The PDK used here is ASAP7 with modified .lib files: the timing, capacitance and power values were changed, while the .lef, .gds and wire RC files are unchanged. All results below are for the modified .lib, and differ from what the original PDK gives.

## src/rtl/cpu_pkg.sv

```systemverilog
// Shared CPU definitions: branch condition codes and NZCV flag bit positions.
// Pure types and constants, no logic.
package cpu_pkg;

  typedef enum logic [3:0] {
    COND_EQ = 4'h0,
    COND_NE = 4'h1,
    COND_HS = 4'h2,
    COND_LO = 4'h3,
    COND_MI = 4'h4,
    COND_PL = 4'h5,
    COND_VS = 4'h6,
    COND_VC = 4'h7,
    COND_HI = 4'h8,
    COND_LS = 4'h9,
    COND_GE = 4'hA,
    COND_LT = 4'hB,
    COND_GT = 4'hC,
    COND_LE = 4'hD,
    COND_AL = 4'hE,
    COND_NV = 4'hF
  } cond_e;

  localparam int FLAG_N = 3;
  localparam int FLAG_Z = 2;
  localparam int FLAG_C = 1;
  localparam int FLAG_V = 0;

endpackage

```

## src/rtl/cond_eval.sv

```systemverilog
// Branch condition evaluator: {cond, NZCV} -> cond_true, purely combinational.
// No state and no handshake; usable unchanged by pipelined PC stages.
module cond_eval
  import cpu_pkg::*;
(
  input  logic [3:0] cond,
  input  logic [3:0] flags,
  output logic       cond_true
);

  logic n, z, c, v;

  assign n = flags[FLAG_N];
  assign z = flags[FLAG_Z];
  assign c = flags[FLAG_C];
  assign v = flags[FLAG_V];

  always_comb begin
    cond_true = 1'b1;
    case (cond_e'(cond))
      COND_EQ: cond_true = z;
      COND_NE: cond_true = !z;
      COND_HS: cond_true = c;
      COND_LO: cond_true = !c;
      COND_MI: cond_true = n;
      COND_PL: cond_true = !n;
      COND_VS: cond_true = v;
      COND_VC: cond_true = !v;
      COND_HI: cond_true = c && !z;
      COND_LS: cond_true = !(c && !z);
      COND_GE: cond_true = (n == v);
      COND_LT: cond_true = (n != v);
      COND_GT: cond_true = !z && (n == v);
      COND_LE: cond_true = !(!z && (n == v));
      default: cond_true = 1'b1;
    endcase
  end

endmodule

```

## src/rtl/next_pc_unit.sv

```systemverilog
// PC stage: holds PC, NZCV and sticky misalign; next PC commits each edge, zero latency.
// stall holds all state (set_flags ignored) while taken/pc_plus4 stay live.
module next_pc_unit
  import cpu_pkg::*;
#(
  parameter int                ADDR_W   = 64,
  parameter logic [ADDR_W-1:0] RESET_PC = '0
) (
  input  logic              clk,
  input  logic              reset,
  input  logic              stall,
  input  logic              br_reg,
  input  logic              uncond_br,
  input  logic              cond_br,
  input  logic              cbz,
  input  logic [3:0]        cond,
  input  logic [ADDR_W-1:0] br_offset,
  input  logic [ADDR_W-1:0] reg_target,
  input  logic              zero_in,
  input  logic              set_flags,
  input  logic [3:0]        alu_flags,
  output logic [ADDR_W-1:0] pc,
  output logic [ADDR_W-1:0] pc_plus4,
  output logic [3:0]        flags,
  output logic              taken,
  output logic              misalign
);

  logic [ADDR_W-1:0] pc_d, pc_q;
  logic [ADDR_W-1:0] rel_target, next_pc;
  logic [3:0]        flags_d, flags_q;
  logic              misalign_d, misalign_q;
  logic              cond_true;

  // B.cond looks at the stored flags, never at this cycle's ALU flags.
  cond_eval u_cond_eval (
    .cond      (cond),
    .flags     (flags_q),
    .cond_true (cond_true)
  );

  assign pc_plus4   = pc_q + ADDR_W'(4);
  assign rel_target = pc_q + (br_offset << 2);

  always_comb begin
    taken   = 1'b1;
    next_pc = pc_plus4;
    if (br_reg) begin
      next_pc = {reg_target[ADDR_W-1:2], 2'b00};
    end else if (uncond_br) begin
      next_pc = rel_target;
    end else if (cond_br && cond_true) begin
      next_pc = rel_target;
    end else if (cbz && zero_in) begin
      next_pc = rel_target;
    end else begin
      taken = 1'b0;
    end
  end

  always_comb begin
    pc_d       = pc_q;
    flags_d    = flags_q;
    misalign_d = misalign_q;
    if (!stall) begin
      pc_d       = next_pc;
      misalign_d = misalign_q || (br_reg && (reg_target[1:0] != 2'b00));
      if (set_flags) begin
        flags_d = alu_flags;
      end
    end
  end

  always_ff @(posedge clk or negedge reset) begin
    if (!reset) begin
      pc_q       <= RESET_PC;
      flags_q    <= 4'b0000;
      misalign_q <= 1'b0;
    end else begin
      pc_q       <= pc_d;
      flags_q    <= flags_d;
      misalign_q <= misalign_d;
    end
  end

  assign pc       = pc_q;
  assign flags    = flags_q;
  assign misalign = misalign_q;

endmodule

```

## config.mk

```make
export PLATFORM = asap7
export DESIGN_NAME = next_pc_unit
export DESIGN_NICKNAME = d
export VERILOG_FILES = /design/src/rtl/cpu_pkg.sv /design/src/rtl/cond_eval.sv /design/src/rtl/next_pc_unit.sv
export SDC_FILE = /design/constraint.sdc
export NUM_CORES = 1
export LEC_CHECK = 0
export ABC_AREA = 0
export BUFFER_PORTS_ARGS = -buffer_cell BUFx2_ASAP7_75t_R
export CAP_MARGIN = 10
export CORE_UTILIZATION = 37
export CORNER = TC
export CTS_CLUSTER_SIZE = 12
export DETAILED_ROUTE_END_ITERATION = 16
export SYNTH_ARGS = -nofsm -noshare
export SYNTH_HDL_FRONTEND = slang
export SYNTH_HIERARCHICAL = 1
export SYNTH_MINIMUM_KEEP_SIZE = 0
export SYNTH_SLANG_ARGS = --single-unit
export TC_NLDM_LIB_FILES = /design/modified/asap7sc7p5t_AO_RVT_TT_nldm_211120.lib /design/modified/asap7sc7p5t_INVBUF_RVT_TT_nldm_220122.lib /design/modified/asap7sc7p5t_OA_RVT_TT_nldm_211120.lib /design/modified/asap7sc7p5t_SIMPLE_RVT_TT_nldm_211120.lib /design/modified/asap7sc7p5t_SEQ_RVT_TT_nldm_220123.lib
export TNS_END_PERCENT = 30
```

## constraint.sdc

```tcl
# times in ps, capacitances in fF
create_clock -name clk -period 1750 [get_ports clk]
set_input_delay 87.5 -clock clk [delete_from_list [all_inputs] [get_ports clk]]
set_output_delay 87.5 -clock clk [all_outputs]
set_load 10 [all_outputs]
```

## asap7_excerpts/config.mk

```make
# Some lines of asap7/config.mk
# The design's config.mk overrides what is set with ?=.
export DONT_USE_CELLS          = *x1p*_ASAP7* *xp*_ASAP7*
export DONT_USE_CELLS          += SDF* ICG*
export MIN_ROUTING_LAYER       ?= M2
export MIN_CLK_ROUTING_LAYER   ?= M4
export MAX_ROUTING_LAYER       ?= M7
```

## asap7_excerpts/tech.lef

```lef
# Some lines of asap7/lef/asap7_tech_1x_201209.lef
LAYER M1
  TYPE ROUTING ;
  DIRECTION VERTICAL ;
  PITCH 0.036 ;
  WIDTH 0.018 ;
END M1
LAYER M2
  TYPE ROUTING ;
  DIRECTION HORIZONTAL ;
  WIDTH 0.018 ;
  PITCH 0.045 0.036 ;
END M2
LAYER M3
  TYPE ROUTING ;
  DIRECTION VERTICAL ;
  PITCH 0.036 ;
  WIDTH 0.018 ;
END M3
LAYER M4
  TYPE ROUTING ;
  DIRECTION HORIZONTAL ;
  PITCH 0.048 ;
  WIDTH 0.024 ;
END M4
LAYER M5
  TYPE ROUTING ;
  DIRECTION VERTICAL ;
  PITCH 0.048 ;
  WIDTH 0.024 ;
END M5
LAYER M6
  TYPE ROUTING ;
  DIRECTION HORIZONTAL ;
  PITCH 0.064 ;
  WIDTH 0.032 ;
END M6
LAYER M7
  TYPE ROUTING ;
  DIRECTION VERTICAL ;
  PITCH 0.064 ;
  WIDTH 0.032 ;
  TYPE ROUTING ;
  DIRECTION VERTICAL ;
END M7
# Some lines of asap7/lef/asap7sc7p5t_28_R_1x_220121a.lef
SITE asap7sc7p5t
  CLASS CORE ;
  SIZE 0.054 BY 0.270 ;
END asap7sc7p5t
```

## asap7_excerpts/setRC.tcl

```tcl
# Some lines of asap7/setRC.tcl
# kohm/um and fF/um, for estimates until the routed wires are extracted.
set_layer_rc -layer M2 -resistance 4.62311E-02 -capacitance 1.84542E-01
set_layer_rc -layer M3 -resistance 3.63251E-02 -capacitance 1.53955E-01
set_layer_rc -layer M4 -resistance 2.03083E-02 -capacitance 1.89434E-01
set_layer_rc -layer M5 -resistance 1.93005E-02 -capacitance 1.71593E-01
set_layer_rc -layer M6 -resistance 1.18619E-02 -capacitance 1.76146E-01
set_layer_rc -layer M7 -resistance 1.25311E-02 -capacitance 1.47030E-01
set_wire_rc -signal -resistance 3.23151E-02 -capacitance 1.73323E-01
set_wire_rc -clock -resistance 5.13971E-02 -capacitance 1.44549E-01
```

## asap7_excerpts/modified/cells.lib

```liberty
/* Modified .lib (not the original ASAP7 values) */
/* Excerpt of the modified library that the flow read. It holds, for a selection of cell families,
   the type with the most total area after synthesis of the first run. Some cells of the worst setup
   path after layout of the first run are included. Delay tables are given for some arcs of that
   path, cut to the rows and columns near its slews and loads. Further tables are examples, with
   their first few index points only. All files have the units and conditions of the first. Other
   cells, attributes and tables are omitted. */
/* /design/modified/asap7sc7p5t_AO_RVT_TT_nldm_211120.lib (modified) */
library (asap7sc7p5t_AO_RVT_TT_nldm_211120) {
  delay_model : table_lookup;
  capacitive_load_unit (1,ff);
  leakage_power_unit : "1pW";
  time_unit : "1ps";
  voltage_unit : "1V";
  input_threshold_pct_fall : 50;
  input_threshold_pct_rise : 50;
  nom_voltage : 0.7;
  output_threshold_pct_fall : 50;
  output_threshold_pct_rise : 50;
  slew_lower_threshold_pct_fall : 10;
  slew_lower_threshold_pct_rise : 10;
  slew_upper_threshold_pct_fall : 90;
  slew_upper_threshold_pct_rise : 90;
  lu_table_template (delay_template_7x7_x1) {
    variable_1 : input_net_transition;
    variable_2 : total_output_net_capacitance;
  }
  cell (AO21x1_ASAP7_75t_R) {
    area : 0.08748;
    leakage_power () {
      value : 86.1464;
    }
    pin (Y) {
      direction : output;
      function : "(A1 * A2) + (B)";
      timing () {
        related_pin : "A2";
        timing_sense : positive_unate;
        timing_type : combinational;
        cell_rise (delay_template_7x7_x1) {
          index_1 ("40, 80");
          index_2 ("0.72, 1.44");
          values ( \
            "35.8324, 40.6167", \
            "43.7185, 48.5721" \
          );
        }
      }
    }
    pin (A1) {
      direction : input;
      capacitance : 0.556025;
    }
    pin (A2) {
      direction : input;
      capacitance : 0.57002;
    }
    pin (B) {
      direction : input;
      capacitance : 0.570737;
    }
  }
}
/* /design/modified/asap7sc7p5t_INVBUF_RVT_TT_nldm_220122.lib (modified) */
library (asap7sc7p5t_INVBUF_RVT_TT_nldm_211120) {
  lu_table_template (delay_template_7x7_x1) {
    variable_1 : input_net_transition;
    variable_2 : total_output_net_capacitance;
  }
  cell (BUFx2_ASAP7_75t_R) {
    area : 0.0729;
    leakage_power () {
      value : 81.8556;
    }
    pin (Y) {
      direction : output;
      function : "A";
      timing () {
        related_pin : "A";
        timing_sense : positive_unate;
        timing_type : combinational;
        cell_rise (delay_template_7x7_x1) {
          index_1 ("5, 10, 20");
          index_2 ("5.76, 11.52, 23.04");
          values ( \
            "32.3806, 46.5038, 74.3869", \
            "34.6247, 48.6638, 76.5162", \
            "38.4728, 52.5087, 80.4186" \
          );
        }
      }
    }
    pin (A) {
      direction : input;
      capacitance : 0.731962;
    }
  }
  cell (INVx1_ASAP7_75t_R) {
    area : 0.04374;
    leakage_power () {
      value : 40.4155;
    }
    pin (Y) {
      direction : output;
      function : "!A";
      timing () {
        related_pin : "A";
        timing_sense : negative_unate;
        timing_type : combinational;
        cell_rise (delay_template_7x7_x1) {
          index_1 ("20, 40, 80");
          index_2 ("1.44, 2.88");
          values ( \
            "26.4147, 36.6148", \
            "35.8086, 48.8485", \
            "48.6533, 67.0214" \
          );
        }
      }
    }
    pin (A) {
      direction : input;
      capacitance : 0.830704;
    }
  }
}
/* /design/modified/asap7sc7p5t_OA_RVT_TT_nldm_211120.lib (modified) */
library (asap7sc7p5t_OA_RVT_TT_nldm_211120) {
  lu_table_template (delay_template_7x7_x1) {
    variable_1 : input_net_transition;
    variable_2 : total_output_net_capacitance;
  }
  cell (OA211x2_ASAP7_75t_R) {
    area : 0.11664;
    leakage_power () {
      value : 72.8852;
    }
    pin (Y) {
      direction : output;
      function : "(A1 * B * C) + (A2 * B * C)";
      timing () {
        related_pin : "A1";
        timing_sense : positive_unate;
        timing_type : combinational;
        cell_rise (delay_template_7x7_x1) {
          index_1 ("5, 10");
          index_2 ("1.44, 2.88, 5.76");
          values ( \
            "42.7207, 49.5195, 60.8707", \
            "45.0088, 51.8161, 63.1539" \
          );
        }
      }
    }
    pin (A1) {
      direction : input;
      capacitance : 0.527139;
    }
    pin (A2) {
      direction : input;
      capacitance : 0.558261;
    }
    pin (B) {
      direction : input;
      capacitance : 0.425317;
    }
    pin (C) {
      direction : input;
      capacitance : 0.43681;
    }
  }
}
/* /design/modified/asap7sc7p5t_SIMPLE_RVT_TT_nldm_211120.lib (modified) */
library (asap7sc7p5t_SIMPLE_RVT_TT_nldm_211120) {
  lu_table_template (delay_template_7x7_x1) {
    variable_1 : input_net_transition;
    variable_2 : total_output_net_capacitance;
  }
  power_lut_template (power_template_7x7_x1) {
    variable_1 : input_transition_time;
    variable_2 : total_output_net_capacitance;
  }
  cell (AND2x2_ASAP7_75t_R) {
    area : 0.08748;
    leakage_power () {
      value : 113.837;
    }
    pin (Y) {
      direction : output;
      function : "(A * B)";
      timing () {
        related_pin : "B";
        timing_sense : positive_unate;
        timing_type : combinational;
        cell_rise (delay_template_7x7_x1) {
          index_1 ("10, 20, 40");
          index_2 ("1.44, 2.88");
          values ( \
            "31.563, 36.9711", \
            "36.1351, 41.5033", \
            "43.7784, 49.2779" \
          );
        }
      }
      internal_power () {
        related_pin : "B";
        rise_power (power_template_7x7_x1) {
          index_1 ("5, 10");
          index_2 ("1.44, 2.88");
          values ( \
            "0.152334, 0.159231", \
            "0.149392, 0.156213" \
          );
        }
      }
    }
    pin (A) {
      direction : input;
      capacitance : 0.584824;
    }
    pin (B) {
      direction : input;
      capacitance : 0.63685;
    }
  }
  cell (MAJx2_ASAP7_75t_R) {
    area : 0.13122;
    leakage_power () {
      value : 106.186;
    }
    pin (Y) {
      direction : output;
      function : "(A * B) + (A * C) + (B * C)";
      timing () {
        related_pin : "A";
        timing_sense : positive_unate;
        timing_type : combinational;
        cell_rise (delay_template_7x7_x1) {
          index_1 ("5, 10");
          index_2 ("1.44, 2.88");
          values ( \
            "30.5291, 35.9464", \
            "32.6073, 38.0138" \
          );
        }
      }
    }
    pin (A) {
      direction : input;
      capacitance : 0.818737;
    }
    pin (B) {
      direction : input;
      capacitance : 1.54496;
    }
    pin (C) {
      direction : input;
      capacitance : 1.31384;
    }
  }
  cell (NAND2x1_ASAP7_75t_R) {
    area : 0.08748;
    leakage_power () {
      value : 46.5301;
    }
    pin (Y) {
      direction : output;
      function : "(!A) + (!B)";
      timing () {
        related_pin : "A";
        timing_sense : negative_unate;
        timing_type : combinational;
        cell_rise (delay_template_7x7_x1) {
          index_1 ("5, 10");
          index_2 ("0.72, 1.44, 2.88");
          values ( \
            "12.1412, 15.6093, 22.3737", \
            "14.1482, 17.7302, 24.472" \
          );
        }
      }
    }
    pin (A) {
      direction : input;
      capacitance : 1.46547;
    }
    pin (B) {
      direction : input;
      capacitance : 1.46569;
    }
  }
  cell (NOR2x1_ASAP7_75t_R) {
    area : 0.08748;
    leakage_power () {
      value : 36.1076;
    }
    pin (Y) {
      direction : output;
      function : "(!A * !B)";
      timing () {
        related_pin : "A";
        timing_sense : negative_unate;
        timing_type : combinational;
        cell_rise (delay_template_7x7_x1) {
          index_1 ("5, 10, 20");
          index_2 ("0.72, 1.44, 2.88");
          values ( \
            "10.7305, 13.9744, 20.3647", \
            "12.469, 15.7384, 22.162", \
            "15.2291, 18.8672, 25.3252" \
          );
        }
      }
    }
    pin (A) {
      direction : input;
      capacitance : 0.991346;
    }
    pin (B) {
      direction : input;
      capacitance : 1.00701;
    }
  }
  cell (OR2x2_ASAP7_75t_R) {
    area : 0.08748;
    leakage_power () {
      value : 142.677;
    }
    pin (Y) {
      direction : output;
      function : "(A) + (B)";
    }
    pin (A) {
      direction : input;
      capacitance : 0.50165;
    }
    pin (B) {
      direction : input;
      capacitance : 0.515556;
    }
  }
  cell (OR3x1_ASAP7_75t_R) {
    area : 0.08748;
    pin (Y) {
      direction : output;
      function : "(A) + (B) + (C)";
      timing () {
        related_pin : "A";
        timing_sense : positive_unate;
        timing_type : combinational;
        cell_fall (delay_template_7x7_x1) {
          index_1 ("40, 80, 160");
          index_2 ("1.44, 2.88, 5.76");
          values ( \
            "55.8665, 64.4744, 79.2795", \
            "67.7543, 76.6056, 91.964", \
            "85.034, 94.1548, 109.219" \
          );
        }
      }
    }
    pin (A) {
      direction : input;
      capacitance : 0.585594;
    }
    pin (B) {
      direction : input;
      capacitance : 0.547531;
    }
    pin (C) {
      direction : input;
      capacitance : 0.547815;
    }
  }
  cell (OR4x1_ASAP7_75t_R) {
    area : 0.10206;
    pin (Y) {
      direction : output;
      function : "(A) + (B) + (C) + (D)";
      timing () {
        related_pin : "D";
        timing_sense : positive_unate;
        timing_type : combinational;
        cell_fall (delay_template_7x7_x1) {
          index_1 ("40, 80");
          index_2 ("2.88, 5.76, 11.52");
          values ( \
            "77.1728, 93.0731, 121.447", \
            "84.7823, 100.942, 129.57" \
          );
        }
      }
    }
    pin (A) {
      direction : input;
      capacitance : 0.590213;
    }
    pin (B) {
      direction : input;
      capacitance : 0.546336;
    }
    pin (C) {
      direction : input;
      capacitance : 0.542299;
    }
    pin (D) {
      direction : input;
      capacitance : 0.56156;
    }
  }
  cell (TIEHIx1_ASAP7_75t_R) {
    area : 0.04374;
    leakage_power () {
      value : 0.447185;
    }
    pin (H) {
      direction : output;
      function : "1";
    }
  }
  cell (XNOR2x2_ASAP7_75t_R) {
    area : 0.16038;
    leakage_power () {
      value : 198.691;
    }
    pin (Y) {
      direction : output;
      function : "(A * B) + (!A * !B)";
      timing () {
        related_pin : "A";
        timing_sense : positive_unate;
        timing_type : combinational;
        when : "B";
        cell_rise (delay_template_7x7_x1) {
          index_1 ("5, 10");
          index_2 ("1.44, 2.88, 5.76");
          values ( \
            "35.7506, 41.784, 52.1453", \
            "37.6355, 43.6682, 54.0315" \
          );
        }
      }
      internal_power () {
        related_pin : "B";
        when : "!A";
        rise_power (power_template_7x7_x1) {
          index_1 ("5, 10");
          index_2 ("1.44, 2.88");
          values ( \
            "0.347681, 0.353246", \
            "0.34487, 0.350204" \
          );
        }
      }
    }
    pin (A) {
      direction : input;
      capacitance : 1.08937;
    }
    pin (B) {
      direction : input;
      capacitance : 1.05319;
    }
  }
}
/* /design/modified/asap7sc7p5t_SEQ_RVT_TT_nldm_220123.lib (modified) */
library (asap7sc7p5t_SEQ_RVT_TT_nldm_220123) {
  lu_table_template (delay_template_7x7) {
    variable_1 : input_net_transition;
    variable_2 : total_output_net_capacitance;
  }
  power_lut_template (passive_power_template_7x1) {
    variable_1 : input_transition_time;
  }
  cell (DFFASRHQNx1_ASAP7_75t_R) {
    area : 0.37908;
    leakage_power () {
      value : 227.958;
    }
    pin (QN) {
      direction : output;
      function : "IQN";
      timing () {
        related_pin : "CLK";
        timing_sense : non_unate;
        timing_type : rising_edge;
        cell_fall (delay_template_7x7) {
          index_1 ("10, 20, 40");
          index_2 ("2.88, 5.76, 11.52, 23.04");
          values ( \
            "118.586, 141.684, 178.87, 245.559", \
            "124.367, 147.469, 184.657, 251.349", \
            "134.115, 157.224, 194.439, 261.079" \
          );
        }
      }
    }
    pin (CLK) {
      direction : input;
      capacitance : 0.611027;
      internal_power () {
        when : "(!D * !RESETN * !SETN * !QN)";
        rise_power (passive_power_template_7x1) {
          index_1 ("5, 10");
          values ( \
            "0.19492, 0.192799" \
          );
        }
      }
    }
    pin (D) {
      direction : input;
      capacitance : 0.741416;
    }
    pin (RESETN) {
      direction : input;
      capacitance : 0.976523;
    }
    pin (SETN) {
      direction : input;
      capacitance : 1.42487;
    }
    ff (IQN,IQNN) {
      clear : "!SETN";
      clocked_on : "CLK";
      next_state : "!D";
      preset : "!RESETN";
    }
  }
}
```

(results with the modified .lib)
* Use of the excerpt's cells after synthesis of the first run
Instances and area:
- DFFASRHQNx1 | number 67, area 25.398 µm²
- XNOR2x2 | number 140, area 22.453 µm²
- AND2x2 | number 181, area 15.834 µm²
- AO21x1 | number 149, area 13.035 µm²
- OR2x2 | number 48, area 4.199 µm²
- INVx1 | number 93, area 4.068 µm²
- OA211x2 | number 32, area 3.732 µm²
- BUFx2 | number 46, area 3.353 µm²
- OR3x1 | number 38, area 3.324 µm²
- NOR2x1 | number 34, area 2.974 µm²
- MAJx2 | number 22, area 2.887 µm²
- NAND2x1 | number 32, area 2.799 µm²
- OR4x1 | number 21, area 2.143 µm²
- TIEHIx1 | number 1, area 0.044 µm²
- other types (27) | number 364, area 45.927 µm²
- all cells | number 1268, area 152.171 µm²

* Worst setup path after layout of the first run, arc by arc
Extracted parasitics: loads include the wires, and delays are computed at the effective capacitance, not at the whole load.
Launch: kind register to output, clock arrival at the launching flip-flop 93.0 ps
Arc by arc:
- DFFASRHQNx1 | timing arc CLK -> QN, edge in and out rise -> fall, wire delay to the input 0.0 ps, input transition 32.3 ps, output load 6.36 fF, arc delay 157.1 ps
- OR5x1 | timing arc A -> Y, edge in and out fall -> fall, wire delay to the input 0.4 ps, input transition 106.4 ps, output load 4.57 fF, arc delay 111.2 ps
- OR4x1 | timing arc C -> Y, edge in and out fall -> fall, wire delay to the input 1.2 ps, input transition 67.2 ps, output load 7.62 fF, arc delay 107.5 ps
- OR5x1 | timing arc C -> Y, edge in and out fall -> fall, wire delay to the input 2.4 ps, input transition 93.0 ps, output load 5.96 fF, arc delay 118.7 ps
- OR4x1 | timing arc C -> Y, edge in and out fall -> fall, wire delay to the input 1.9 ps, input transition 80.0 ps, output load 8.46 fF, arc delay 114.7 ps
- OR2x2 | timing arc B -> Y, edge in and out fall -> fall, wire delay to the input 2.1 ps, input transition 101.9 ps, output load 8.23 fF, arc delay 84.1 ps
- OR4x1 | timing arc D -> Y, edge in and out fall -> fall, wire delay to the input 2.0 ps, input transition 54.3 ps, output load 3.07 fF, arc delay 80.5 ps
- OR3x1 | timing arc A -> Y, edge in and out fall -> fall, wire delay to the input 1.1 ps, input transition 47.8 ps, output load 3.65 fF, arc delay 70.6 ps
- INVx1 | timing arc A -> Y, edge in and out fall -> rise, wire delay to the input 0.3 ps, input transition 47.7 ps, output load 2.84 fF, arc delay 51.9 ps
- AO21x1 | timing arc A2 -> Y, edge in and out rise -> rise, wire delay to the input 0.2 ps, input transition 61.9 ps, output load 0.69 fF, arc delay 39.9 ps
- AND2x2 | timing arc B -> Y, edge in and out rise -> rise, wire delay to the input 0.0 ps, input transition 18.8 ps, output load 1.40 fF, arc delay 35.4 ps
- BUFx2 | timing arc A -> Y, edge in and out rise -> rise, wire delay to the input 0.0 ps, input transition 17.8 ps, output load 10.29 fF, arc delay 48.1 ps
At the end point: data arrival time 1125.5 ps, data required time 1662.5 ps, slack 537.0 ps

(results with the modified .lib)
==> metrics.log, run 1 <==
INFO  metric place_worst_setup_slack = 656 ps
INFO  metric timing.final.hold_violations = 0
INFO  metric largest_family_of_logic_cells_by_synthesized_area = compound AO/OA/AOI/OAI gates
INFO  metric cts_inserted_buffers = 9
INFO  metric routed_wire_length_per_instance = 2.86 um
INFO  metric insertedDiodeCount = 0
INFO  metric cts_root_buf = BUFx4
INFO  metric syn_std_cell_area = 152 sq um
INFO  metric postSynthCellCount = 1268
INFO  metric clock_tree_sinks = 67
INFO  metric drc = 0
INFO  metric yosys.area_share.simple = 27.7%
INFO  metric tightestPinTransition = 222 ps
INFO  metric startpoint_type = flip-flop
INFO  metric chipWidth = 22.3 um
INFO  metric critPathRequiredTime = 1663 ps
INFO  metric switching_share = 59.3%
INFO  metric setup_repair_after_global_routing_missed_its_margin = no
INFO  metric core_area = 405 sq um
INFO  metric route.antenna.remaining_nets = 0
INFO  metric layout_min_cycle_time = 1213 ps
INFO  metric post_cts_resize_count = 0
INFO  metric worst_slack = 537 ps
INFO  metric htree_num_levels = 3
INFO  metric final-max-slew-violation-count = 0
INFO  metric place_area = 177 sq um
INFO  metric path_delay_family = simple AND/OR/NAND/NOR gates
INFO  metric clockBufferDepth = 2
INFO  metric clock-skew-final = 7.45 ps
INFO  metric clock_power_share = 8.0%
INFO  metric synth.top_cell.area_share = 16.7%
INFO  metric initial_standard_cell_utilization_of_the_core = 37.6%
INFO  metric synth_common_cells = AND2x2, AO21x1, XNOR2x2
INFO  metric seq_area_frac_synth = 16.7%
INFO  metric crit_path_end = pc_plus4[46]
INFO  metric synth.ff_latch_count = 67
INFO  metric gr-total-overflow = 0
INFO  metric detailedRoute.firstIterationViolations = 358
INFO  metric areaGrowthSynthToFinish = 17.5%
INFO  metric fp.dieH = 22.3 um
INFO  metric power.ir.vdd_worst = 0.786 mV
INFO  metric critical_path_startpoint = pc[2]
INFO  metric vias_in_the_first_global_route = 12795
INFO  metric synth_top_area_cell = DFFASRHQNx1
INFO  metric critical_path.max_stage_delay = 157 ps
INFO  metric final_nets = 1731
INFO  metric routed-via-count = 14013
INFO  metric worstPathArrival = 1125 ps
INFO  metric drt-vias-per-instance = 8.06
INFO  metric clock.fmax = 0.824 GHz
INFO  metric post_synth_main_area_contributors = DFFASRHQNx1, XNOR2x2, AND2x2, AO21x1, AO221x1
INFO  metric gpl.final_weighted_congestion = 0.609
INFO  metric total_power_per_unit_cell_area = 2520 nW/um^2
INFO  metric yosys.area_share.xor_xnor = 17.6%
INFO  metric tritoncts = built
INFO  metric synth-compound-area-share = 30.8%
INFO  metric synth-adder-area-share = 2.03%
INFO  metric row_count = 74
INFO  metric post-route-cell-area = 179 sq um
INFO  metric final-setup-viol-count = 0
INFO  metric r2r_cells = 11
INFO  metric critPathMostFrequentCell = OR4x1
INFO  metric wl_m2 = 1870 um
INFO  metric drive_gt1_share = 51.0%
INFO  metric min_path_type = input port to flip-flop
INFO  metric buffer_ports.inserted = 272
INFO  metric grt.total_usage = 11.7%
INFO  metric m3_wl_post_dr = 2400 um
INFO  metric grt_pass1_wl = 7290 um
INFO  metric drv.max_cap_violation_count = 0
INFO  metric clkSlewWorstSetupHoldPaths = 34 ps
INFO  metric cell_internal_pwr = 0.184 mW
INFO  metric seq_power_share = 13.1%
INFO  metric design.die.area = 496 sq um
INFO  metric wl_m4 = 472 um
INFO  metric synthArstFlopShare = 100%
INFO  metric worstPathBufferInverterCount = 2
INFO  metric totalWireLength = 4960 um
INFO  metric pin_count_of_the_biggest_net_entering_global_routing = 60
INFO  metric fraction_of_the_cycle_the_final_worst_path_needs = 69.3%
INFO  metric first_pass_iters = 4
INFO  metric yosys_warnings = 33
INFO  metric place.detailed.hpwl = 3940 um
INFO  metric max_slew_margin = 30.6%
INFO  metric rr_startpoint = pc[2]
INFO  metric r2r_slack = 692 ps
INFO  metric setup.worst_path.class = flip-flop to output pin
INFO  metric syn_avg_cell_area = 0.120 sq um
INFO  metric cp_cell_sequence = OR5x1 > OR4x1 > OR5x1 > OR4x1 > OR2x2 > OR4x1 > OR3x1 > INVx1 > AO21x1 > AND2x2 > BUFx2
INFO  metric yosysMostFrequentCell = AND2x2
INFO  metric worstSetupEndpointType = output pin
INFO  metric totalNegativeSetupSlack = 0 ps
INFO  metric crit-reg2reg-capture = pc[60]
INFO  metric number_of_cells_on_the_critical_path = 11
INFO  metric clk_latency = 96 ps
INFO  metric netlist-cell-type-count = 41
INFO  metric leakagePower = 95.0 nW
INFO  metric critical_path_peak_fanout = 8
INFO  metric top_level_ports = 279
INFO  metric comb_power_share = 78.9%
INFO  metric timing.critical_path.slowest_stage_cell = DFFASRHQNx1
INFO  metric status = complete, no violations
INFO  metric synth_flop_cell = DFFASRHQNx1
INFO  metric net-switching-power = 0.267 mW
-- sequential cells by signal, summed over array words and instances, names as in the netlist --
register  cells
flags         4
misalign      1
pc           62
-- worst register-to-register path: stages (launching register included) --
cell         delay (ps)
DFFASRHQNx1         157
OR5x1               112
OR4x1               109
OR5x1               121
OR4x1               117
OR2x2                80
OR3x1                98
OR4x1                84
XNOR2x2              59
AND2x2               33
AO21x1               26
AO221x1              37
-- final cells by class --
cell class | count | area [sq um]
multi-input cells | 1057 | 119
clock buffers | 16 | 1.90
flip-flops and latches | 67 | 25.4
well taps | 148 | 4.32
inverters | 93 | 4.11
tie cells | 71 | 3.11
fillers | 2284 | 226
repair buffers | 286 | 21.0
-- metal layers --
metal	track usage (%)	vias up	share of wire [%]
M6	0	0	0
M3	23.9	903	48
M4	3.51	183	9.5
M5	3.88	0	4.3
M2	25.7	7795	38
M7	0	-	0
M1	-	5132	-
-- worst min path at each step --
stage                         from       end  slack [ps]  cells after the start
floorplan                    reset  flags[0]          51                      0
global placement             reset    pc[40]          88                      1
detailed placement           reset    pc[40]          88                      1
CTS                   alu_flags[3]  flags[3]           2                      2
global route          alu_flags[1]  flags[1]         0.5                      2
finish              reg_target[33]    pc[33]          11                      3
-- kinds of logic (layout without fill, tap and decap cells) --
| group | Yosys count | in the layout |
|---|---|---|
| buf+inv | 142 | 395 |
| xor+xnor | 167 | 167 |
| other cells | 2 | 71 |
| flops | 67 | 67 |
| fa+ha+maj | 23 | 23 |
| compound gates | 397 | 397 |
| simple gates | 470 | 470 |
-- layout by cell type (no fill, tap or decap), types with 23 or more instances in the layout --
master,Yosys,final
BUFx2,46,279
AND2x2,181,181
AO21x1,149,149
XNOR2x2,140,140
INVx1,93,92
AND3x1,90,90
AO221x1,71,70
DFFASRHQNx1,67,67
TIEHIx1,1,67
OR2x2,48,48
OR3x1,38,38
OA21x2,36,36
NOR2x1,34,34
NAND2x1,32,32
OA211x2,32,32
XOR2x2,25,25
AOI21x1,23,23
-- stage by stage --
step	instances	util, %	hold slack, ps	power, mW
6_report	1738	44.2	11.2	0.451
2_1_floorplan	1337	-	51.1	0.355
3_5_place_dp	1716	43.6	88.5	0.415
4_1_cts	1735	44.1	2.09	0.452
3_3_place_gp	1716	43.6	87.9	0.414
5_1_grt	1738	44.2	0.528	0.468
-- power by group through the flow --
stage / Combinational, mW / Sequential (mW) / Clock, mW
floorplan: 0.299 / 0.0560 / 0
global placement: 0.354 / 0.0598 / 0
detailed placement: 0.355 / 0.0599 / 0
CTS: 0.356 / 0.0591 / 0.0367
global route: 0.369 / 0.0604 / 0.0385
finish: 0.356 / 0.0592 / 0.0360
-- timing repair --
item	CTS	global route
hold buffers	3	3
setup buffers	0	0
hold endpoints to repair	28	3
setup endpoints to repair	0	0
Power figures use the tool's default switching activity.
==> inputs of run 2 (changes only) <==
==> constraint.sdc (replaced) <==
# times in ps, capacitances in fF
create_clock -name clk -period 1170 [get_ports clk]
set_input_delay 58.5 -clock clk [delete_from_list [all_inputs] [get_ports clk]]
set_output_delay 58.5 -clock clk [all_outputs]
set_load 10 [all_outputs]
(results with the modified .lib)
==> run 2 against run 1 <==
Net effect:
- worst setup slack got worse by 500 ps
- cell count grew 1.7%
- clock-buffer cell count stayed put
- hold slack got worse by 4.8 ps
- critical path depth fell by 1
- sequential share of layout area shrank 0.18 points
- first-iteration DRC count decreased by 13%
- wire length fell by 0.83%
- sequential power up 49%
- power grew 50%
- sequential cell count is the same
- critical endpoint is now pc_plus4[61]
==> metrics.log, run 2 (synthesis gave the netlist of run 1 again) <==
INFO  metric wl_m2 = 1890 um (+0.96%)
INFO  metric fp.dieH = 22.3 um (unchanged)
INFO  metric htree_num_levels = 3 (unchanged)
INFO  metric design.die.area = 496 sq um (unchanged)
INFO  metric top_level_ports = 279 (unchanged)
INFO  metric clkSlewWorstSetupHoldPaths = 33 ps (about the same)
INFO  metric final_core_utilization = 44.8% (+0.57 points)
INFO  metric wl_m4 = 446 um (-5.5%)
INFO  metric worstSetupEndpointType = output pin
INFO  metric clock-skew-final = 6.27 ps (-1.18 ps)
INFO  metric drive_gt1_share = 52.0% (+0.97 points)
INFO  metric min_path_cells = 3 (unchanged)
INFO  metric min_to = pc[14]
INFO  metric totalWireLength = 4920 um (-0.83%)
INFO  metric clock_tree_sinks = 67 (unchanged)
INFO  metric final-max-slew-violation-count = 0 (unchanged)
INFO  metric critical_path_startpoint = pc[2]
INFO  metric grt_pass1_wl = 7220 um (-0.99%)
INFO  metric row_count = 74 (unchanged)
INFO  metric finalHoldWorstSlack = 6.42 ps (-4.75 ps)
INFO  metric insertedDiodeCount = 0 (unchanged)
INFO  metric grt.total_usage = 11.6% (-0.11 points)
INFO  metric startpoint_type = flip-flop
INFO  metric pin_count_of_the_biggest_net_entering_global_routing = 62 (+3.3%)
INFO  metric min_path_type = input port to flip-flop
INFO  metric totalNegativeSetupSlack = 0 ps (unchanged)
INFO  metric areaGrowthSynthToFinish = 19.0%
INFO  metric holdCritStartpoint = reg_target[14]
INFO  metric power.ir.vdd_worst = 0.926 mV (+18%)
INFO  metric drc = 0 (unchanged)
INFO  metric nFillCells = 2289 (+0.22%)
INFO  metric cts_inserted_buffers = 9 (unchanged)
INFO  metric vias_in_the_first_global_route = 12613 (-1.4%)
INFO  metric drt-vias-per-instance = 7.90 (-2.0%)
INFO  metric setup.worst_path.class = flip-flop to output pin
INFO  metric gpl.final_weighted_congestion = 0.584 (-4.0%)
INFO  metric place.detailed.hpwl = 3900 um (-1.0%)
INFO  metric leakagePower = 96.4 nW (+1.5%)
INFO  metric layout_min_cycle_time = 1137 ps
INFO  metric mostFrequentLayoutCell = BUFx2
INFO  metric cts_root_buf = BUFx4
INFO  metric critical_path_peak_fanout = 8 (unchanged)
INFO  metric tightestPinTransition = 224 ps (+1.86 ps)
INFO  metric max_slew_margin = 30.0% (-0.58 points)
INFO  metric timing.final.hold_violations = 0 (unchanged)
INFO  metric status = complete, no violations
INFO  metric power = 0.677 mW (+50%)
INFO  metric total_power_per_unit_cell_area = 3740 nW/um^2 (+48%)
INFO  metric initial_standard_cell_utilization_of_the_core = 37.6% (unchanged)
INFO  metric rr_startpoint = pc[2]
INFO  metric crit-reg2reg-capture = pc[60]
INFO  metric r2r_slack = 144 ps (-548 ps)
INFO  metric fraction_of_the_cycle_the_final_worst_path_needs = 97.1%
INFO  metric clk_latency = 93 ps (-3 ps)
INFO  metric final-setup-viol-count = 0 (unchanged)
INFO  metric detailedRoute.firstIterationViolations = 312 (-13%)
INFO  metric chipWidth = 22.3 um (unchanged)
INFO  metric tritoncts = built
INFO  metric setup_repair_after_global_routing_missed_its_margin = no
INFO  metric routed_wire_length_per_instance = 2.78 um (-2.5%)
INFO  metric route.antenna.remaining_nets = 0 (unchanged)
INFO  metric critPathRequiredTime = 1112 ps (-551 ps)
INFO  metric first_pass_iters = 4 (unchanged)
INFO  metric routed-via-count = 13965 (-0.34%)
INFO  metric final_nets = 1761 (+1.7%)
INFO  metric buffer_ports.inserted = 272 (unchanged)
INFO  metric core_area = 405 sq um (unchanged)
INFO  metric gr-total-overflow = 0 (unchanged)
INFO  metric layout.cells.most_common_list = BUFx2, AND2x2, AO21x1
INFO  metric largest_register_ffs = 62 (unchanged)
INFO  metric drv.max_cap_violation_count = 0 (unchanged)
INFO  metric r2r_cells = 11 (unchanged)
INFO  metric m3_wl_post_dr = 2380 um (-0.87%)
INFO  metric clockBufferDepth = 2 (unchanged)
INFO  metric worstPathArrival = 1078 ps (-47 ps)
INFO  metric clock.fmax = 0.880 GHz
[run 2: cell types whose count changed in the layout (fill, tap and decap cells not counted), sizes merged]
| cell | change |
|---|---|
| BUF | +30 |
[run 2: worst max-delay path by stage]
| stage | to | cells past startpoint |
|---|---|---|
| final | pc_plus4[61] | 10 |
| after global routing | pc_plus4[46] | 11 |
| after CTS | pc_plus4[61] | 10 |
| after detailed placement | pc_plus4[61] | 10 |
| after global placement | pc_plus4[46] | 11 |
| after floorplan | pc[52] | 14 |
[run 2: metrics by stage]
step	cells	area, sq um	worst slack (ps)
finish	1768	181	33.4
global route	1768	181	3.51
CTS	1746	179	12.6
detailed placement	1715	176	128
global placement	1715	176	136
floorplan	1337	155	15.5
[run 2: cell type report]
type	instances	area [sq um]	area share (%)
multi-input combinational	1057	119	65.7
sequential	67	25.4	14.0
timing repair buffer	316	23.3	12.8
tap	148	4.32	2.38
inverter	93	4.11	2.27
tie	71	3.11	1.71
clock buffer	16	1.90	1.05
[run 2: what timing repair did]
action                                  in CTS  in global routing
hold buffers                                15                 19
endpoints found under the setup margin       0                  3
hold endpoints to repair                    36                 19
gates resized for setup                      0                  1
setup buffers                                0                  3
[run 2: where the power goes]
part	switching (mW)	total, mW	internal [mW]	leakage [nW]
registers	0.0302	0.0884	0.0582	9.08
clock network	0.0335	0.0534	0.0198	1.42
logic	0.337	0.535	0.198	85.9
total	0.401	0.677	0.276	96.4
[run 2: worst max-delay path, stage by stage, from the launching register on]
cell	delay, ps
DFFASRHQNx1	147
OR5x1	105
OR4x1	106
OR5x1	118
OR4x2	106
OR2x2	68
OR3x1	94
OR4x1	82
OR2x2	48
XNOR2x1	40
BUFx2	57
[run 2: layer usage]
metal / global-route usage [%] / part of all wire, % / vias up
M7: 0 / 0 / -
M6: 0 / 0 / 0
M5: 3.56 / 4.1 / 0
M4: 3.38 / 9.1 / 172
M3: 23.8 / 48 / 893
M2: 25.6 / 38 / 7708
M1: - / - / 5192
==> inputs of run 3 (changes only) <==
--- a/config.mk
+++ b/config.mk
@@ -12,6 +12,7 @@
 export CORNER = TC
 export CTS_CLUSTER_SIZE = 12
 export DETAILED_ROUTE_END_ITERATION = 16
+export MAX_ROUTING_LAYER = M5
 export SYNTH_ARGS = -nofsm -noshare
 export SYNTH_HDL_FRONTEND = slang
 export SYNTH_HIERARCHICAL = 1
(results with the modified .lib)
==> run 3 against run 2 <==
Net effect:
- hold slack better by 1.4 ps
- largest cell class unchanged
- critical path depth unchanged
- power down 0.19%
- clock-buffer cell count unchanged
- sequential power about the same
- clock power down 0.9%
- register-to-register slack better by 2 ps
- cell area about the same
==> metrics.log, run 3 (synthesis gave the netlist of run 1 again) <==
INFO  metric startpoint_type = flip-flop
INFO  metric final-setup-viol-count = 0 (unchanged)
INFO  metric largest_register_ffs = 62 (unchanged)
INFO  metric cts_root_buf = BUFx4
INFO  metric critical_path.max_stage_delay = 139 ps (-8 ps)
INFO  metric mostFrequentLayoutCell = BUFx2
INFO  metric cts_inserted_buffers = 9 (unchanged)
INFO  metric wl_m2 = 1910 um (+0.85%)
INFO  metric first_pass_iters = 4 (unchanged)
INFO  metric status = complete, no violations
INFO  metric critPathRequiredTime = 1112 ps (about the same)
INFO  metric worstSetupEndpointType = output pin
INFO  metric design.die.area = 496 sq um (unchanged)
INFO  metric drc = 0 (unchanged)
INFO  metric row_count = 74 (unchanged)
INFO  metric timing.final.hold_violations = 0 (unchanged)
INFO  metric fraction_of_the_cycle_the_final_worst_path_needs = 97.0% (-0.18 points)
INFO  metric timing.critical_path.slowest_stage_cell = DFFASRHQNx1
INFO  metric detailedRoute.firstIterationViolations = 294 (-5.8%)
INFO  metric areaGrowthSynthToFinish = 19.1% (about the same)
INFO  metric clkSlewWorstSetupHoldPaths = 34 ps (about the same)
INFO  metric initial_standard_cell_utilization_of_the_core = 37.6% (unchanged)
INFO  metric final_nets = 1762 (+0.057%)
INFO  metric clock-skew-final = 6.28 ps (+0.0106 ps)
INFO  metric worstPathArrival = 1076 ps (-2 ps)
INFO  metric layout_min_cycle_time = 1135 ps (-2.11 ps)
INFO  metric routed-via-count = 13948 (-0.12%)
INFO  metric tightestPinTransition = 242 ps (+17.5 ps)
INFO  metric clockBufferDepth = 2 (unchanged)
INFO  metric clock.fmax = 0.881 GHz (+0.19%)
INFO  metric totalNegativeSetupSlack = 0 ps (unchanged)
INFO  metric post-route-cell-area = 181 sq um (about the same)
INFO  metric layout.cells.most_common_list = BUFx2, AND2x2, AO21x1
INFO  metric clock_tree_sinks = 67 (unchanged)
INFO  metric leakagePower = 96.4 nW (about the same)
INFO  metric setup_repair_after_global_routing_missed_its_margin = no
INFO  metric tritoncts = built
INFO  metric final_core_utilization = 44.8% (about the same)
INFO  metric total_power_per_unit_cell_area = 3730 nW/um^2 (-0.24%)
INFO  metric drive_gt1_share = 52.0% (about the same)
INFO  metric routed_wire_length_per_instance = 2.77 um (-0.38%)
INFO  metric buffer_ports.inserted = 272 (unchanged)
INFO  metric wl_m4 = 425 um (-4.7%)
INFO  metric fp.dieH = 22.3 um (unchanged)
INFO  metric critical_path_peak_fanout = 8 (unchanged)
INFO  metric pin_count_of_the_biggest_net_entering_global_routing = 62 (unchanged)
INFO  metric place.detailed.hpwl = 3900 um (about the same)
INFO  metric chipWidth = 22.3 um (unchanged)
INFO  metric gpl.final_weighted_congestion = 0.637 (+9.0%)
INFO  metric vias_in_the_first_global_route = 12732 (+0.94%)
INFO  metric core_area = 405 sq um (unchanged)
INFO  metric m3_wl_post_dr = 2380 um (-0.29%)
INFO  metric worstPathBufferInverterCount = 1 (unchanged)
INFO  metric power = 0.676 mW (-0.19%)
INFO  metric setup.worst_path.class = flip-flop to output pin
INFO  metric gr-total-overflow = 0 (unchanged)
INFO  metric grt.total_usage = 15.1% (+3.5 points)
INFO  metric max_slew_margin = 24.5% (-5.5 points)
INFO  metric clk_latency = 92 ps (about the same)
INFO  metric drv.max_cap_violation_count = 0 (unchanged)
INFO  metric route.antenna.remaining_nets = 0 (unchanged)
INFO  metric power.ir.vdd_worst = 0.850 mV (-8.2%)
INFO  metric place_area = 176 sq um (unchanged)
INFO  metric insertedDiodeCount = 0 (unchanged)
INFO  metric min_path_type = input port to flip-flop
INFO  metric top_level_ports = 279 (unchanged)
INFO  metric htree_num_levels = 3 (unchanged)
INFO  metric path_delay_family = simple AND/OR/NAND/NOR gates
INFO  metric grt_pass1_wl = 7250 um (+0.37%)
INFO  metric drt-vias-per-instance = 7.88 (-0.18%)
INFO  metric final-max-slew-violation-count = 0 (unchanged)
INFO  metric cp_cell_sequence = OR5x1 > OR4x1 > OR5x1 > OR4x2 > OR2x2 > OR3x1 > OR4x1 > OR2x2 > XNOR2x1 > BUFx2
INFO  metric totalWireLength = 4910 um (-0.33%)
==> run 3: changes by cell type in the layout (fill, tap and decap cells not counted), sizes merged <==
| cell | delta |
|---|---|
| BUF | +1 |
==> run 3: worst paths after layout <==
check | startpoint | cells past startpoint | slack [ps] | to
min in group asynchronous | reset | 4 | 16 | pc[32]
worst max-delay path | pc[6] | 10 | 35 | pc_plus4[61]
worst min-delay path | reg_target[54] | 3 | 8 | pc[54]
worst min register to register | misalign | 2 | 125 | misalign
worst max register to register | pc[2] | 11 | 146 | pc[60]
max in group asynchronous | reset | 4 | 1069 | pc[62]
==> run 3: report_power, final <==
part,internal [mW],switching [mW]
Clock,0.0198,0.0331
Combinational,0.198,0.336
Sequential,0.0582,0.0301
Total,0.276,0.399
==> run 3: final cells by class <==
type	count	area (sq um)
fill	2249	223
multi-input combinational	1057	119
sequential	67	25.4
timing repair buffer	317	23.4
tap	148	4.32
inverter	93	4.11
tie	71	3.11
clock buffer	16	1.90
==> run 3: what timing repair did <==
item                       CTS  global route
gates resized for setup      0             1
hold endpoints to repair    37            21
setup endpoints to repair    0             3
setup buffers                0             4
hold buffers                16            18
==> run 3: tightest hold or removal path: cells and delay by family <==
kind,cells,cell delay (ps)
AND/OR/NAND/NOR,1,23
buffers and inverters,1,19
AO/OA/AOI/OAI,1,32
==> run 3: metrics by stage <==
step	hold WS [ps]	instances	worst slack, ps
floorplan	22.1	1337	15.5
global placement	61.9	1715	136
detailed placement	61.0	1715	126
CTS	0.0166	1747	8.71
global route	0.00919	1769	8.10
finish	7.85	1769	35.5
==> run 3: per-layer routing <==
| layer | vias up | GRT usage, % | share of wire [%] |
|---|---|---|---|
| M4 | 176 | 2.94 | 8.7 |
| M1 | 5195 | - | - |
| M7 | - | - | 0 |
| M6 | 0 | - | 0 |
| M2 | 7689 | 26.0 | 39 |
| M3 | 888 | 23.8 | 48 |
| M5 | 0 | 3.57 | 4.1 |
